$ cat src/rtl/sap_cpu_core_if.sv
// Program-load and output-port bundle for sap_cpu_core.
// The master drives the prog_* write port. The slave (the core) drives the output register and its valid pulse.
interface sap_cpu_core_if #(
  parameter int DATA_W = 8,
  parameter int ADDR_W = 4
);
  logic              prog_en;
  logic              prog_we;
  logic [ADDR_W-1:0] prog_addr;
  logic [DATA_W-1:0] prog_data;
  logic [DATA_W-1:0] out_data;
  logic              out_valid;

  modport master (
    output prog_en, prog_we, prog_addr, prog_data,
    input  out_data, out_valid
  );

  modport slave (
    input  prog_en, prog_we, prog_addr, prog_data,
    output out_data, out_valid
  );
endinterface

$ cat src/rtl/sap_cpu_core.sv
// SAP-style accumulator CPU core with a muxed internal bus and internal DFF program memory.
// The program is loaded through the prog_* port while prog_en is high.
// Execution starts at address 0 once prog_en falls.
module sap_cpu_core #(
  parameter int DATA_W = 8,
  parameter int ADDR_W = 4
) (
  input  logic              clk,
  input  logic              rst_n,
  sap_cpu_core_if.slave     bus,
  output logic              halted,
  output logic              cf,
  output logic              zf,
  output logic [ADDR_W-1:0] pc
);

  if (DATA_W < 4 + ADDR_W) begin : g_width_check
    $error("sap_cpu_core: DATA_W must be >= 4+ADDR_W");
  end

  typedef enum logic [2:0] {
    ST_F0, ST_F1, ST_E0, ST_E1, ST_E2, ST_HALT
  } state_e;

  typedef enum logic [3:0] {
    OP_NOP = 4'h0, OP_LDA = 4'h1, OP_ADD = 4'h2, OP_SUB = 4'h3,
    OP_STA = 4'h4, OP_LDI = 4'h5, OP_JMP = 4'h6, OP_JC  = 4'h7,
    OP_JZ  = 4'h8, OP_OUT = 4'hE, OP_HLT = 4'hF
  } opcode_e;

  state_e            state;
  logic [ADDR_W-1:0] mar;
  logic [DATA_W-1:0] ir;
  logic [DATA_W-1:0] a;
  logic [DATA_W-1:0] b;
  logic [DATA_W-1:0] out_q;
  logic              out_valid_q;

  logic [DATA_W-1:0] mem [0:(2**ADDR_W)-1];
  logic [DATA_W-1:0] mem_rd;
  opcode_e           opcode;
  logic [ADDR_W-1:0] operand;
  logic [DATA_W:0]   alu;

  assign mem_rd        = mem[mar];
  assign opcode        = opcode_e'(ir[DATA_W-1 -: 4]);
  assign operand       = ir[ADDR_W-1:0];
  assign bus.out_data  = out_q;
  assign bus.out_valid = out_valid_q;

  // Adder/subtractor with carry out; SUB carry = 1 means no borrow
  always_comb begin
    alu = '0;
    if (opcode == OP_SUB)
      alu = {1'b0, a} + {1'b0, ~b} + {{DATA_W{1'b0}}, 1'b1};
    else
      alu = {1'b0, a} + {1'b0, b};
  end

  // Program memory: loader writes in program mode, STA writes in E1 otherwise; never reset
  always_ff @(posedge clk) begin
    if (bus.prog_en) begin
      if (bus.prog_we)
        mem[bus.prog_addr] <= bus.prog_data;
    end else if (state == ST_E1 && opcode == OP_STA) begin
      mem[mar] <= a;
    end
  end

  // Control FSM and datapath registers; prog_en overrides every state, including HALT
  always_ff @(posedge clk or negedge rst_n) begin
    if (!rst_n) begin
      state       <= ST_F0;
      pc          <= '0;
      mar         <= '0;
      ir          <= '0;
      a           <= '0;
      b           <= '0;
      out_q       <= '0;
      out_valid_q <= 1'b0;
      halted      <= 1'b0;
      cf          <= 1'b0;
      zf          <= 1'b0;
    end else begin
      out_valid_q <= 1'b0;
      if (bus.prog_en) begin
        state  <= ST_F0;
        pc     <= '0;
        halted <= 1'b0;
      end else begin
        case (state)
          ST_F0: begin
            mar   <= pc;
            state <= ST_F1;
          end
          ST_F1: begin
            ir    <= mem_rd;
            pc    <= pc + 1'b1;
            state <= ST_E0;
          end
          ST_E0: begin
            state <= ST_F0;
            case (opcode)
              OP_LDA, OP_ADD, OP_SUB, OP_STA: begin
                mar   <= operand;
                state <= ST_E1;
              end
              OP_LDI: a <= {{(DATA_W-ADDR_W){1'b0}}, operand};
              OP_JMP: pc <= operand;
              OP_JC:  if (cf) pc <= operand;
              OP_JZ:  if (zf) pc <= operand;
              OP_OUT: begin
                out_q       <= a;
                out_valid_q <= 1'b1;
              end
              OP_HLT: begin
                state  <= ST_HALT;
                halted <= 1'b1;
              end
              default: ;
            endcase
          end
          ST_E1: begin
            state <= ST_F0;
            case (opcode)
              OP_LDA: a <= mem_rd;
              OP_ADD, OP_SUB: begin
                b     <= mem_rd;
                state <= ST_E2;
              end
              default: ;
            endcase
          end
          ST_E2: begin
            a     <= alu[DATA_W-1:0];
            cf    <= alu[DATA_W];
            zf    <= (alu[DATA_W-1:0] == '0);
            state <= ST_F0;
          end
          ST_HALT: state <= ST_HALT;
          default: state <= ST_F0;
        endcase
      end
    end
  end

endmodule

$ cat src/flat_wrapper.sv
// flat-port wrapper written by rule: the top's interface ports become plain ports
module sap_cpu_core_flat 
#(
  parameter int DATA_W = 8,
  parameter int ADDR_W = 4
)
  (clk, rst_n, halted, cf, zf, pc, bus_prog_en, bus_prog_we, bus_prog_addr, bus_prog_data, bus_out_data, bus_out_valid);
  sap_cpu_core_if #(.DATA_W(DATA_W), .ADDR_W(ADDR_W)) bus_i ();
  input  logic clk;
  input  logic rst_n;
  output logic halted;
  output logic cf;
  output logic zf;
  output logic [ADDR_W-1:0] pc;
  input wire logic [$bits(bus_i.prog_en)-1:0] bus_prog_en;
  input wire logic [$bits(bus_i.prog_we)-1:0] bus_prog_we;
  input wire logic [$bits(bus_i.prog_addr)-1:0] bus_prog_addr;
  input wire logic [$bits(bus_i.prog_data)-1:0] bus_prog_data;
  output wire logic [$bits(bus_i.out_data)-1:0] bus_out_data;
  output wire logic [$bits(bus_i.out_valid)-1:0] bus_out_valid;
  assign bus_i.prog_en = bus_prog_en;
  assign bus_i.prog_we = bus_prog_we;
  assign bus_i.prog_addr = bus_prog_addr;
  assign bus_i.prog_data = bus_prog_data;
  assign bus_out_data = bus_i.out_data;
  assign bus_out_valid = bus_i.out_valid;
  sap_cpu_core #(.DATA_W(DATA_W), .ADDR_W(ADDR_W)) u_core (.clk(clk), .rst_n(rst_n), .bus(bus_i), .halted(halted), .cf(cf), .zf(zf), .pc(pc));
endmodule
$ cat config.mk
export PLATFORM = asap7
export DESIGN_NAME = sap_cpu_core_flat
export DESIGN_NICKNAME = d
export VERILOG_FILES = /design/src/rtl/sap_cpu_core_if.sv /design/src/rtl/sap_cpu_core.sv /design/src/flat_wrapper.sv
export SDC_FILE = /design/constraint.sdc
export NUM_CORES = 1
export LEC_CHECK = 0
export ABC_AREA = 0
export BUFFER_PORTS_ARGS = -buffer_cell BUFx2_ASAP7_75t_R
export CAP_MARGIN = 10
export CORE_MARGIN = 0.75
export CORE_UTILIZATION = 57
export CORNER = BC
export CTS_CLUSTER_SIZE = 16
export DETAILED_ROUTE_END_ITERATION = 8
export PLACE_DENSITY = 0.8
export SYNTH_ARGS = -nofsm -noshare
export SYNTH_HDL_FRONTEND = slang
export SYNTH_SLANG_ARGS = --single-unit
$ cat constraint.sdc
# times in ps, capacitances in fF
create_clock -name clk -period 325 [get_ports clk]
set_clock_uncertainty 15 [all_clocks]
set_input_delay 32.5 -clock clk [delete_from_list [all_inputs] [get_ports clk]]
set_output_delay 32.5 -clock clk [all_outputs]
set_load 0.5 [all_outputs]
**Yosys cells after proc, flatten, opt, wreduce, memory -nomap -nowiden**

Memories as Yosys holds them, arrays and structs flattened.
Cells that the tools add are included.

- Flip-flop bits (word level): 47
- RAM bits: 128
- Bits of input ports: 16
- Output and inout bits: 16
- Logic and storage cells: 88
- Memories kept: 1

Memories:

| name | words | bits a word | rd ports | clocked after memory_dff | wr ports | line | RTL |
|---|---|---|---|---|---|---|---|
| u_core.mem | 16 | 8 | 1 | 0 | 1 | sap_cpu_core.sv:39 | `logic [DATA_W-1:0] mem [0:(2**ADDR_W)-1];` |

- Add/subtract/negate cells: 4
- Equal/unequal tests: 21
- Mux-type cells: 30
- Bitwise operators: 2
- Reductions and logical operators: 19

Operators with widths:

| cell | count |
|---|---|
| $mux 8 | 3 |
| $pmux 8 s3 | 1 |
| $mux 4 | 5 |
| $add 8x8->9 | 2 |
| $eq 4x3->1 const B | 4 |
| $pmux 4 s2 | 2 |
| $pmux 3 s5 | 1 |
| $mux 1 | 13 |
| $eq 4x4->1 const B | 3 |
| $pmux 4 s3 | 1 |
| $add 9x1->9 const B | 1 |
| $mux 9 | 1 |
| $reduce_and 3->1 | 3 |
| $eq 4x2->1 const B | 2 |
| $logic_not 8->1 | 1 |
| $ne 4x3->1 const B | 2 |
| $not 8->8 | 1 |
| $reduce_and 4->1 | 2 |
| $reduce_or 8->1 | 1 |
| $eq 3x2->1 const B | 2 |
| $eq 3x3->1 const B | 2 |
| $mux 3 | 2 |
| $ne 2x2->1 const B | 3 |
| $pmux 3 s2 | 1 |
| other kinds (12) | 17 |

**Logic depth before layout (Yosys ltp)**

Gate-level depths: netlist of run 1.

- Depth after elaboration: 7
- Depth in mapped cells: 12
- Depth with buffers taken out: 11

**Worst setup path after synthesis of run 1**

Ideal clock, no wire load.

- Path kind: register to register
- From: register u_core.a[2]
- To: register u_core.a[7]
- Library setup time: 15.7 ps
- Arrival: 281.9 ps
- Data required time: 294.3 ps
- Setup slack: 12.4 ps
- Cell stages (with the launch flop): 13
- Buffers on the path: 1
- Period minus slack after synthesis: 312.6 ps
- Path through: DFFASRHQNx1 -> BUFx2 -> NAND2x1 -> AOI211x1 -> MAJx2 -> MAJx2 -> MAJx2 -> MAJx2 -> FAx1 -> NOR2x1 -> OR2x2 -> AO31x2 -> AOI22x1

- Longest elaborated chain between the ends: 4
- Elaborated cells between the ends (all ways): 5
- Classes of those cells: add/sub (3); mux (2)

RTL lines:

| item | line | RTL |
|---|---|---|
| from (decl) | sap_cpu_core.sv:34 | `logic [DATA_W-1:0] a;` |
| from (signal assigned) | sap_cpu_core.sv:108 | `OP_LDI: a <= {{(DATA_W-ADDR_W){1'b0}}, operand};` |
| from (signal assigned) | sap_cpu_core.sv:126 | `OP_LDA: a <= mem_rd;` |
| from (signal assigned) | sap_cpu_core.sv:135 | `a <= alu[DATA_W-1:0];` |
| $add 8x8->9 | sap_cpu_core.sv:55 | `alu = {1'b0, a} + {1'b0, ~b} + {{DATA_W{1'b0}}, 1'b1};` |
| $add 9x1->9 | sap_cpu_core.sv:55 |  |
| $mux 9 (*) | sap_cpu_core.sv:54 | `if (opcode == OP_SUB)` |
| $pmux 8 s3 (*) | sap_cpu_core.sv:91 | `case (state)` |

Mark *: on every way between the ends. The rest lies on a longest branch, timed or not.
A chain may end at the register's enable or synchronous reset.

**Worst setup path in the final report of run 1**

Same ends and word-level chain as after synthesis.

==> results by group, run 1 <==
Clock network
  • CTS Buffer Depth: 2
  • Clock Pin Slew Worst Setup and Hold Paths: roughly 14 ps
  • Post-CTS setup buffer count: 0
  • Post-CTS Resized: 0
  • H-tree levels: 4
  • Later-pin clock latency in the skew report: 68 ps
  • Cts bufs inserted: 17
  • Root Driver: BUFx4
  • Clock Sink Count: between 150 and 200
  • CTS tree: done

Timing
  • Fin crit share: between 90% and 100%
  • F_max: ~3.1 GHz
  • Slew of the pin with the lowest slew margin: 116 ps
  • Slew Limit Fails: 0
  • Max-slew headroom: between 60% and 70%
  • Setup TNS: 0 ps
  • Final Setup Violations: 0
  • Unrepaired setup endpoints after global routing: false
  • Post-layout min period: around 320 ps
  • Fin. Hold Viols: 0

Synthesis
  • Cells after Synth: 1115
  • Top FF cell, synth: DFFHQNx1
  • Synthesis warning total: 1
  • Flip-flop and latch count after synthesis: between 150 and 200
  • Mean Syn Cell Area: about 0.13 µm²
  • Post-synth ARST share: between 20% and 30%
  • Synthesized cell area: 143 µm²
  • Netlist cell types: 46
  • Seq/Total Area, Yosys: around two fifths

Power and ir drop
  • Max VDD drop: around 9500 µV
  • PD cells: around 27000 nW/µm²
  • Leakage: approximately 90 nW

Critical path
  • Reg2Reg Depth: 11
  • Critical Path Start Type: flip-flop
  • CP startpoint: u_core.a[2]
  • Crit path DAT: between 300 and 400 ps
  • Worst Path Max Fanout: 7
  • End of the critical path: u_core.a[7]
  • Required @ worst endpoint: roughly 360 ps
  • Setup crit end kind: flip-flop
  • Critical R2R Capture: u_core.a[7]
  • Worst r2r src: u_core.a[2]
  • R2r setup slk: 7 ps
  • Critical path class: flip-flop to flip-flop

Layout
  • Fin nets: about 1200
  • Filler cells: ~1300
  • Final cell utilization of the core: about 63%
  • Share of layout cells above drive strength 1: approximately 36%
  • Final Cell Area: 156 µm²
  • Layout area overhead: 8.98%
  • Fin cells: roughly 1300
  • Diodes inserted: 0

Die
  • Starting Density: between 50% and 60%
  • Total Die Area: approximately 300 µm²
  • Die Wd: ~17 µm
  • Site Rows: 58
  • Core area: approximately 250 µm²
  • IO Pins: 32
  • Die Ht: 17.3 µm

Drt
  • DRC errors left: 0
  • Vias: between 10000 and 15000
  • Final WL: roughly 2900 µm
  • Vias per inst: about 7.7
  • Antenna-violating nets left: 0
  • Initial DRC Count: approximately 320
  • First-pass DRT Iterations: 5
  • Per-cell routed wire length: 2.22 µm

Global route
  • Total GRT Usage: about an eighth
  • Vias in the first global route: ~9000
  • Largest net degree at the start of global routing: 62
  • First-pass GRT wire length: approximately 4600 µm
  • GRT overflow: 0

Placed design
  • Final GP Congestion: 0.581
  • IO buf count: 31
  • Placement Cell Area: between 100 and 150 µm²
  • DP HPWL: 1990 µm
  • Total placed cells including tap cells: about 1300

Worst hold path
  • Hold crit path type: primary input to asynchronous set/reset pin

Run
  • Max_cap viols: 0

Run status
  • Status: completed
## worst max-delay path: stages, from the launching register on
cell         delay [ps]
DFFASRHQNx1          61
NAND2x1              19
AOI211x1             19
MAJx2                24
MAJx2                24
MAJx2                22
MAJx2                22
FAx1                 32
NOR2x1               18
OR2x2                22
AO31x2               15
AOI22x1              10
## worst min-delay path by stage
stage / from / to / slack, ps
CTS: rst_n / u_core.bus.out_data[6] / 2
floorplan: rst_n / u_core.a[0] / 0.6
finish: rst_n / u_core.bus.out_valid / 1
detailed placement: u_core.halted / u_core.halted / 25
global placement: u_core.halted / u_core.halted / 25
global route: bus_prog_en / u_core.halted / 0.6
## synth_stat cells, types with 18 or more instances
cell type | count | share of area, %
OR3x1 | 28 | 1.7
AND2x2 | 18 | 1.1
AND3x1 | 24 | 1.5
BUFx2 | 53 | 2.7
DFFASRHQNx1 | 47 | 12
NOR2x1 | 23 | 1.4
DFFHQNx1 | 128 | 26
INVx1 | 113 | 3.5
NAND2x1 | 170 | 10
OA211x2 | 71 | 5.8
OA21x2 | 169 | 12
AO21x1 | 119 | 7.3
## per-layer routing
metal | part of all wire (%) | wire length [µm] | track usage (%)
M2 | 37 | 1090 | 28.2
M3 | 51 | 1490 | 25.1
M4 | 10 | 295 | 2.54
M5 | 1.1 | 33 | 1.48
M6 | 0 | 0 | 0
M7 | 0 | 0 | 0
## logic make-up after synthesis
kind of cell               after synthesis  share of synthesized area [%]
AOI/OAI and AO/OA                      405                           29.9
xor gates and xnor gates                13                           1.46
adders and majority gates               12                           1.26
buffers and inverters                  199                           8.87
DFF                                    175                           38.6
other                                    1                         0.0306
and+or+nand+nor                        310                           19.8
## layout by cell type, fill, tap and decap left out, types with 5 or more instances in the layout
cell         count
AO21x1         119
OA21x2         169
XNOR2x2          7
NAND2x2          9
AND2x2          18
BUFx10          16
AO22x1           5
DFFHQNx1       128
NAND2x1        170
OR2x2            8
OA211x2         71
AND3x1          24
DFFASRHQNx1     47
AOI211x1         6
AND4x1          12
OR3x1           28
BUFx2           38
OR4x1            7
TIEHIx1         47
XOR2x2           6
BUFx3           37
AOI21x1          5
NOR2x1          23
INVx1          113
MAJx2            9
BUFx6f           7
OAI21x1          5
## metrics by stage
| step | hold WS (ps) | power (mW) | worst slack (ps) |
|---|---|---|---|
| after detailed placement | 25.4 | 3.43 | 9.86 |
| after CTS | 2.15 | 4.21 | 7.80 |
| final | 1.23 | 4.22 | 6.69 |
| after global routing | 0.631 | 4.34 | 0.914 |
| after global placement | 24.7 | 3.42 | 14.5 |
| after floorplan | 0.597 | 3.20 | 12.4 |
## state kept, by name (all words and copies together) (netlist names), 3 cells and up
signal               flops
u_core.bus.out_data      8
u_core.state             3
u_core.mar               4
u_core.mem             128
u_core.ir                8
u_core.a                 8
u_core.b                 8
u_core.pc                4
## layout make-up
type / instances / area [µm²] / area share, %
Multi-Input combinational cell: 740 / 74.9 / 48.1
Clock inverter: 14 / 4.13 / 2.65
Tap cell: 116 / 3.38 / 2.17
Sequential cell: 175 / 55.1 / 35.4
Tie cell: 47 / 2.06 / 1.32
Clock buffer: 18 / 3.81 / 2.45
Inverter: 115 / 5.12 / 3.29
Timing Repair Buffer: 82 / 7.03 / 4.52
## timing repair
item	CTS	global route
hold buffers	7	0
setup endpoints to repair	0	0
hold endpoints to repair	57	0
## where the power goes
part	total (mW)	leakage (nW)	internal (mW)	switching [mW]
Clock	0.787	5.45	0.384	0.403
Combinational	2.08	60.2	1.10	0.980
Sequential	1.36	24.1	1.15	0.209
Power figures use the tool's default switching activity.
==> run 2, diff against run 1 <==
--- a/config.mk
+++ b/config.mk
@@ -8,6 +8,7 @@
 export ABC_AREA = 0
 export BUFFER_PORTS_ARGS = -buffer_cell BUFx2_ASAP7_75t_R
 export CAP_MARGIN = 10
+export CORE_ASPECT_RATIO = 2
 export CORE_MARGIN = 0.75
 export CORE_UTILIZATION = 57
 export CORNER = BC
==> run 2 against run 1 <==
  * Design area increased by 0.64%
  * The run now ends with hold timing unresolved
  * Critical endpoint unchanged
  * Non-clock buffer count increased by 1
  * Largest power group unchanged
  * Count of clock-buffer cells in the layout increased by 4
==> results by group, run 2 (synthesized netlist as in run 1, its figures left out) <==
Clock network
  • Cts bufs inserted: 17 (unchanged)
  • H-tree levels: 4 (unchanged)
  • Root Driver: BUFx8
  • CTS Buffer Depth: 2 (unchanged)
  • Post-CTS Resized: 0 (unchanged)
  • Clock Sink Count: 175 (unchanged)
  • Post-CTS setup buffer count: 0 (unchanged)
  • CTS tree: done
  • Hold buffer count at CTS: 4 (-3)
  • Clock Pin Slew Worst Setup and Hold Paths: 10 ps (-4 ps)
  • Later-pin clock latency in the skew report: 64 ps (-3 ps)

Critical path
  • Critical path class: flip-flop to flip-flop
  • Critical Path Start Type: flip-flop
  • Setup crit end kind: flip-flop
  • Worst Path Max Fanout: 5 (-2)
  • Required @ worst endpoint: 353 ps (-5 ps)
  • Crit path DAT: 347 ps (-4 ps)

Global route
  • GRT overflow: 0 (unchanged)
  • First-pass GRT wire length: 4800 µm (+5.1%)
  • Largest net degree at the start of global routing: 39 (-37%)
  • Total GRT Usage: 12.9% (+1.1 points)
  • Vias in the first global route: 9163 (+1.8%)

Drt
  • Final WL: 3170 µm (+9.0%)
  • Antenna-violating nets left: 0 (unchanged)
  • Vias: 10161 (+0.69%)
  • Initial DRC Count: 195 (-38%)
  • DRC errors left: 0 (unchanged)
  • Per-cell routed wire length: 2.34 µm (+5.1%)
  • Vias per inst: 7.49 (-2.9%)
  • First-pass DRT Iterations: 4 (-1)

Timing
  • Fin crit share: 98.2% (+0.22 points)
  • Fin. Hold Viols: 2 (+2)
  • Slew of the pin with the lowest slew margin: 160 ps (+44.2 ps)
  • F_max: 3.13 GHz (-0.23%)
  • Setup TNS: 0 ps (unchanged)
  • Max-slew headroom: 50.0% (-14 points)
  • Worst hold margin: -1.67 ps (-2.89 ps)
  • Unrepaired setup endpoints after global routing: false
  • Post-layout min period: 319 ps (+0.724 ps)
  • Slew Limit Fails: 0 (unchanged)
  • Final Setup Violations: 0 (unchanged)

Die
  • Starting Density: 57.7% (-0.13 points)
  • Total Die Area: 303 µm² (+0.96%)
  • Die Ht: 23.9 µm (+38%)
  • Core area: 247 µm² (+0.22%)
  • Site Rows: 82 (+41%)
  • IO Pins: 32 (unchanged)
  • Die Wd: 12.7 µm (-27%)

Layout
  • Largest register by flop count: u_core.mem
  • Diodes inserted: 0 (unchanged)
  • Fin nets: 1198 (+0.084%)
  • Commonest non-fill, non-tap cells in the layout: NAND2x1, OA21x2, DFFHQNx1
  • Layout area overhead: 9.67%
  • Commonest non-fill, non-tap cell in the layout: NAND2x1
  • Max FFs per register: 128 (unchanged)
  • Final Cell Area: 157 µm² (+0.64%)
  • Share of layout cells above drive strength 1: 35.8% (+0.054 points)

Run status
  • Failing checks: hold timing
  • Status: finished with violations

Placed design
  • Final GP Congestion: 0.584 (+0.53%)
  • Placement Cell Area: 149 µm² (+1.3%)
  • IO buf count: 31 (unchanged)
  • DP HPWL: 2330 µm (+17%)

Power and ir drop
  • PD cells: 28200 nW/µm² (+3.8%)
  • Leakage: 91.3 nW (+1.7%)
  • Pwr Total: 4.41 mW (+4.5%)
  • Max VDD drop: 15100 µV (+58%)

Worst hold path
  • Hold crit path type: primary input to asynchronous set/reset pin

Run
  • Max_cap viols: 0 (unchanged)
run 2: cell count changes in the layout (fill, tap and decap cells not counted), moves of 2 or more:
cell | previous run | this run
INVx5 | 2 | 4
INVx3 | 1 | 4
CKINVDCx5p33 | 3 | 1
CKINVDCx11 | 2 | 0
CKINVDCx8 | 4 | 0
BUFx3 | 37 | 39
BUFx2 | 38 | 36
BUFx16f | 0 | 16
INVx4 | 0 | 2
BUFx10 | 16 | 0
BUFx6f | 7 | 9
BUFx8 | 0 | 4
run 2: worst max-delay path: stages (launching register included):
cell and delay [ps]:
DFFASRHQNx1 57, NAND2x1 18, AOI211x1 21, MAJx2 26, MAJx2 24, MAJx2 22, MAJx2 22, FAx1 32
NOR2x1 17, OR2x2 22, AO31x2 16, AOI22x1 10
run 2: layout make-up:
class | instances | area, µm²
clock buffer | 22 | 6.14
clock inverter | 10 | 1.14
fill | 1283 | 90.9
inverter | 115 | 5.12
multi-input combinational | 740 | 74.9
sequential | 175 | 55.1
tap | 164 | 4.78
tie | 47 | 2.06
timing repair buffer | 83 | 7.28
run 2: per-stage QoR:
| step | util [%] | setup WS, ps | std cells |
|---|---|---|---|
| 2_1_floorplan | - | 12.4 | 1161 |
| 3_3_place_gp | 60.2 | 14.4 | 1320 |
| 3_5_place_dp | 60.2 | 11.2 | 1320 |
| 4_1_cts | 63.3 | 5.90 | 1356 |
| 5_1_grt | 63.3 | 0.530 | 1356 |
| 6_report | 63.3 | 5.96 | 1356 |
run 2: power breakdown:
part | total, mW | leakage (nW) | switching, mW | internal, mW
Clock | 0.921 | 6.81 | 0.363 | 0.558
Sequential | 1.35 | 24.1 | 0.203 | 1.15
Combinational | 2.14 | 60.4 | 1.03 | 1.11
Total | 4.41 | 91.3 | 1.59 | 2.82
run 2: worst paths after layout:
path | start | end | slack, ps | depth (start not counted)
max | u_core.a[2] | u_core.a[7] | 6 | 11
min | rst_n | u_core.b[0] | -2 | 3
max reg2reg | u_core.a[2] | u_core.a[7] | 6 | 11
min reg2reg | u_core.halted | u_core.halted | 25 | 1
max in group asynchronous | rst_n | u_core.a[6] | 240 | 4
min in group clk | bus_prog_en | u_core.halted | 0.3 | 4
run 2: per-layer routing:
layer | share of wire [%] | up-vias | wire (µm) | global-route usage (%)
M1 | - | 3872 | - | -
M2 | 29 | 5704 | 919 | 22.3
M3 | 62 | 521 | 1960 | 33.2
M4 | 6.1 | 64 | 194 | 1.90
M5 | 3.0 | 0 | 95 | 3.88
M6 | 0 | 0 | 0 | 0
M7 | 0 | - | 0 | 0
==> run 3, diff against run 2 <==
--- a/config.mk
+++ b/config.mk
@@ -14,7 +14,7 @@
 export CORNER = BC
 export CTS_CLUSTER_SIZE = 16
 export DETAILED_ROUTE_END_ITERATION = 8
-export PLACE_DENSITY = 0.8
+export PLACE_DENSITY_LB_ADDON = 0.15
 export SYNTH_ARGS = -nofsm -noshare
 export SYNTH_HDL_FRONTEND = slang
 export SYNTH_SLANG_ARGS = --single-unit
==> run 3 against run 2 <==
  * The flow now finishes without violations
  * Non-clock buffer count rose by 3
  * Critical path depth did not move
  * Global-route usage rose by 0.32 points
  * Clock power rose by 5.3%
  * Routed wire length rose by 0.98%
  * Count of clock-buffer cells in the layout did not move
  * Power rose by 1.4%
  * Critical endpoint unchanged
==> results by group, run 3 (synthesized netlist as in run 1, its figures left out) <==
Critical path
  • CP startpoint: u_core.b[2]
  • Critical R2R Capture: u_core.a[7]
  • Critical path class: flip-flop to flip-flop
  • Crit path top cell by count: MAJx2
  • Worst Path Max Fanout: 6 (+1)
  • R2r setup slk: 12 ps (+6 ps)
  • Crit path DAT: 342 ps (-6 ps)
  • Setup crit end kind: flip-flop
  • Critical Path Start Type: flip-flop
  • Crit path buf inv count: 0 (unchanged)
  • Crit path max-delay family: adder cells
  • Reg2Reg Depth: 11 (unchanged)
  • Slowest stage cell, crit path: DFFASRHQNx1
  • Critical path's largest stage delay: 60 ps (+3 ps)
  • Required @ worst endpoint: 353 ps (about the same)
  • Worst r2r src: u_core.b[2]
  • Critical-path cell list: NAND2x1 > AOI211x1 > MAJx2 > MAJx2 > MAJx2 > MAJx2 > FAx1 > NOR2x1 > OR2x2 > AO31x2 > AOI22x1

Run status
  • Status: completed

Layout
  • Diodes inserted: 0 (unchanged)
  • Fin nets: 1201 (+0.25%)
  • Max FFs per register: 128 (unchanged)
  • Share of layout cells above drive strength 1: 36.0% (+0.16 points)
  • Largest register by flop count: u_core.mem
  • Final cell utilization of the core: 63.3% (+0.082 points)
  • Layout area overhead: 9.82%
  • Fin cells: 1359 (+0.22%)
  • Commonest non-fill, non-tap cell in the layout: NAND2x1
  • Commonest non-fill, non-tap cells in the layout: NAND2x1, OA21x2, DFFHQNx1

Timing
  • Final worst setup slack: 11.8 ps (+5.86 ps)
  • F_max: 3.19 GHz (+1.9%)
  • Final Setup Violations: 0 (unchanged)
  • Worst hold margin: 1.35 ps (+3.02 ps)
  • Slew Limit Fails: 0 (unchanged)
  • Post-layout min period: 313 ps (-5.86 ps)
  • Max-slew headroom: 46.4% (-3.7 points)
  • Slew of the pin with the lowest slew margin: 172 ps (+11.7 ps)
  • Unrepaired setup endpoints after global routing: false
  • Fin. Hold Viols: 0 (-2)
  • Fin crit share: 96.4% (-1.8 points)
  • Setup TNS: 0 ps (unchanged)

Die
  • Core area: 247 µm² (unchanged)
  • IO Pins: 32 (unchanged)
  • Site Rows: 82 (unchanged)
  • Total Die Area: 303 µm² (unchanged)
  • Starting Density: 57.7% (unchanged)
  • Die Ht: 23.9 µm (unchanged)
  • Die Wd: 12.7 µm (unchanged)

Clock network
  • Post-CTS setup buffer count: 0 (unchanged)
  • Post-CTS Resized: 0 (unchanged)
  • Clock Pin Slew Worst Setup and Hold Paths: 10 ps (about the same)
  • Later-pin clock latency in the skew report: 61 ps (-3 ps)
  • Root Driver: BUFx8
  • CTS Buffer Depth: 2 (unchanged)
  • Cts bufs inserted: 17 (unchanged)
  • H-tree levels: 4 (unchanged)
  • Hold buffer count at CTS: 4 (unchanged)
  • CTS tree: done
  • Clock Sink Count: 175 (unchanged)

Run
  • Max_cap viols: 0 (unchanged)

Drt
  • Initial DRC Count: 126 (-35%)
  • M3 wire length: 1930 µm (-1.7%)
  • Per-cell routed wire length: 2.35 µm (+0.76%)
  • Vias per inst: 7.40 (-1.3%)
  • Final WL: 3200 µm (+0.98%)
  • Wl on M2: 965 µm (+5.0%)
  • Routed wl M4: 210 µm (+8.2%)
  • Vias: 10056 (-1.0%)
  • First-pass DRT Iterations: 4 (unchanged)
  • DRC errors left: 0 (unchanged)
  • Antenna-violating nets left: 0 (unchanged)

Global route
  • Vias in the first global route: 9109 (-0.59%)
  • GRT overflow: 0 (unchanged)
  • Largest net degree at the start of global routing: 41 (+5.1%)
  • First-pass GRT wire length: 4880 µm (+1.6%)
  • Total GRT Usage: 13.2% (+0.32 points)

Power and ir drop
  • Leakage: 91.8 nW (+0.61%)
  • PD cells: 28500 nW/µm² (+1.2%)
  • Max VDD drop: 16800 µV (+11%)

Placed design
  • IO buf count: 31 (unchanged)
  • Final GP Congestion: 0.601 (+3.1%)
  • Total placed cells including tap cells: 1323 (+0.23%)
  • Pre-CTS setup slack: 16.7 ps (+5.58 ps)
  • DP HPWL: 2360 µm (+1.2%)

Worst hold path
  • Hold crit path type: primary input to asynchronous set/reset pin
[run 3: metrics by stage]
stage	total power [mW]	cell area [µm²]
finish	4.47	157
global route	4.59	157
CTS	4.47	157
detailed placement	3.50	149
global placement	3.50	149
floorplan	3.20	145
[run 3: worst register-to-register path: cells and delay by family (launching register included)]
kind,cells,stage delay [ps]
AND/OR/NAND/NOR,3,54
adder cells (fa/ha/maj),5,126
flip-flops,1,60
AO/OA/AOI/OAI,3,44
[run 3: cell type report]
type	instances	area [µm²]
Clock buffer	22	6.65
Clock inverter	10	0.860
Fill cell	1421	90.7
Sequential cell	175	55.1
Multi-Input combinational cell	740	74.9
Tap cell	164	4.78
Inverter	115	5.12
Tie cell	47	2.06
Timing Repair Buffer	86	7.25
[run 3: power by group]
group / internal (mW) / total, mW / switching (mW)
registers: 1.15 / 1.36 / 0.214
clock network: 0.605 / 0.970 / 0.365
logic: 1.11 / 2.14 / 1.03
[run 3: routing by layer]
layer / GRT usage (%) / up-vias / share of wire (%)
M7: 0 / - / 0
M6: 0 / 0 / 0
M5: 4.11 / 0 / 3.1
M4: 1.99 / 66 / 6.6
M3: 33.2 / 511 / 60
M2: 23.7 / 5601 / 30
M1: - / 3878 / -
[run 3: how the worst max path moves through the flow]
stage	endpoint	slack, ps	cells past startpoint
final	u_core.a[7]	12	11
after CTS	u_core.a[7]	13	11
after global routing	u_core.a[7]	2	11
after global placement	u_core.a[7]	17	11
after floorplan	u_core.a[7]	12	12
after detailed placement	u_core.a[7]	17	11
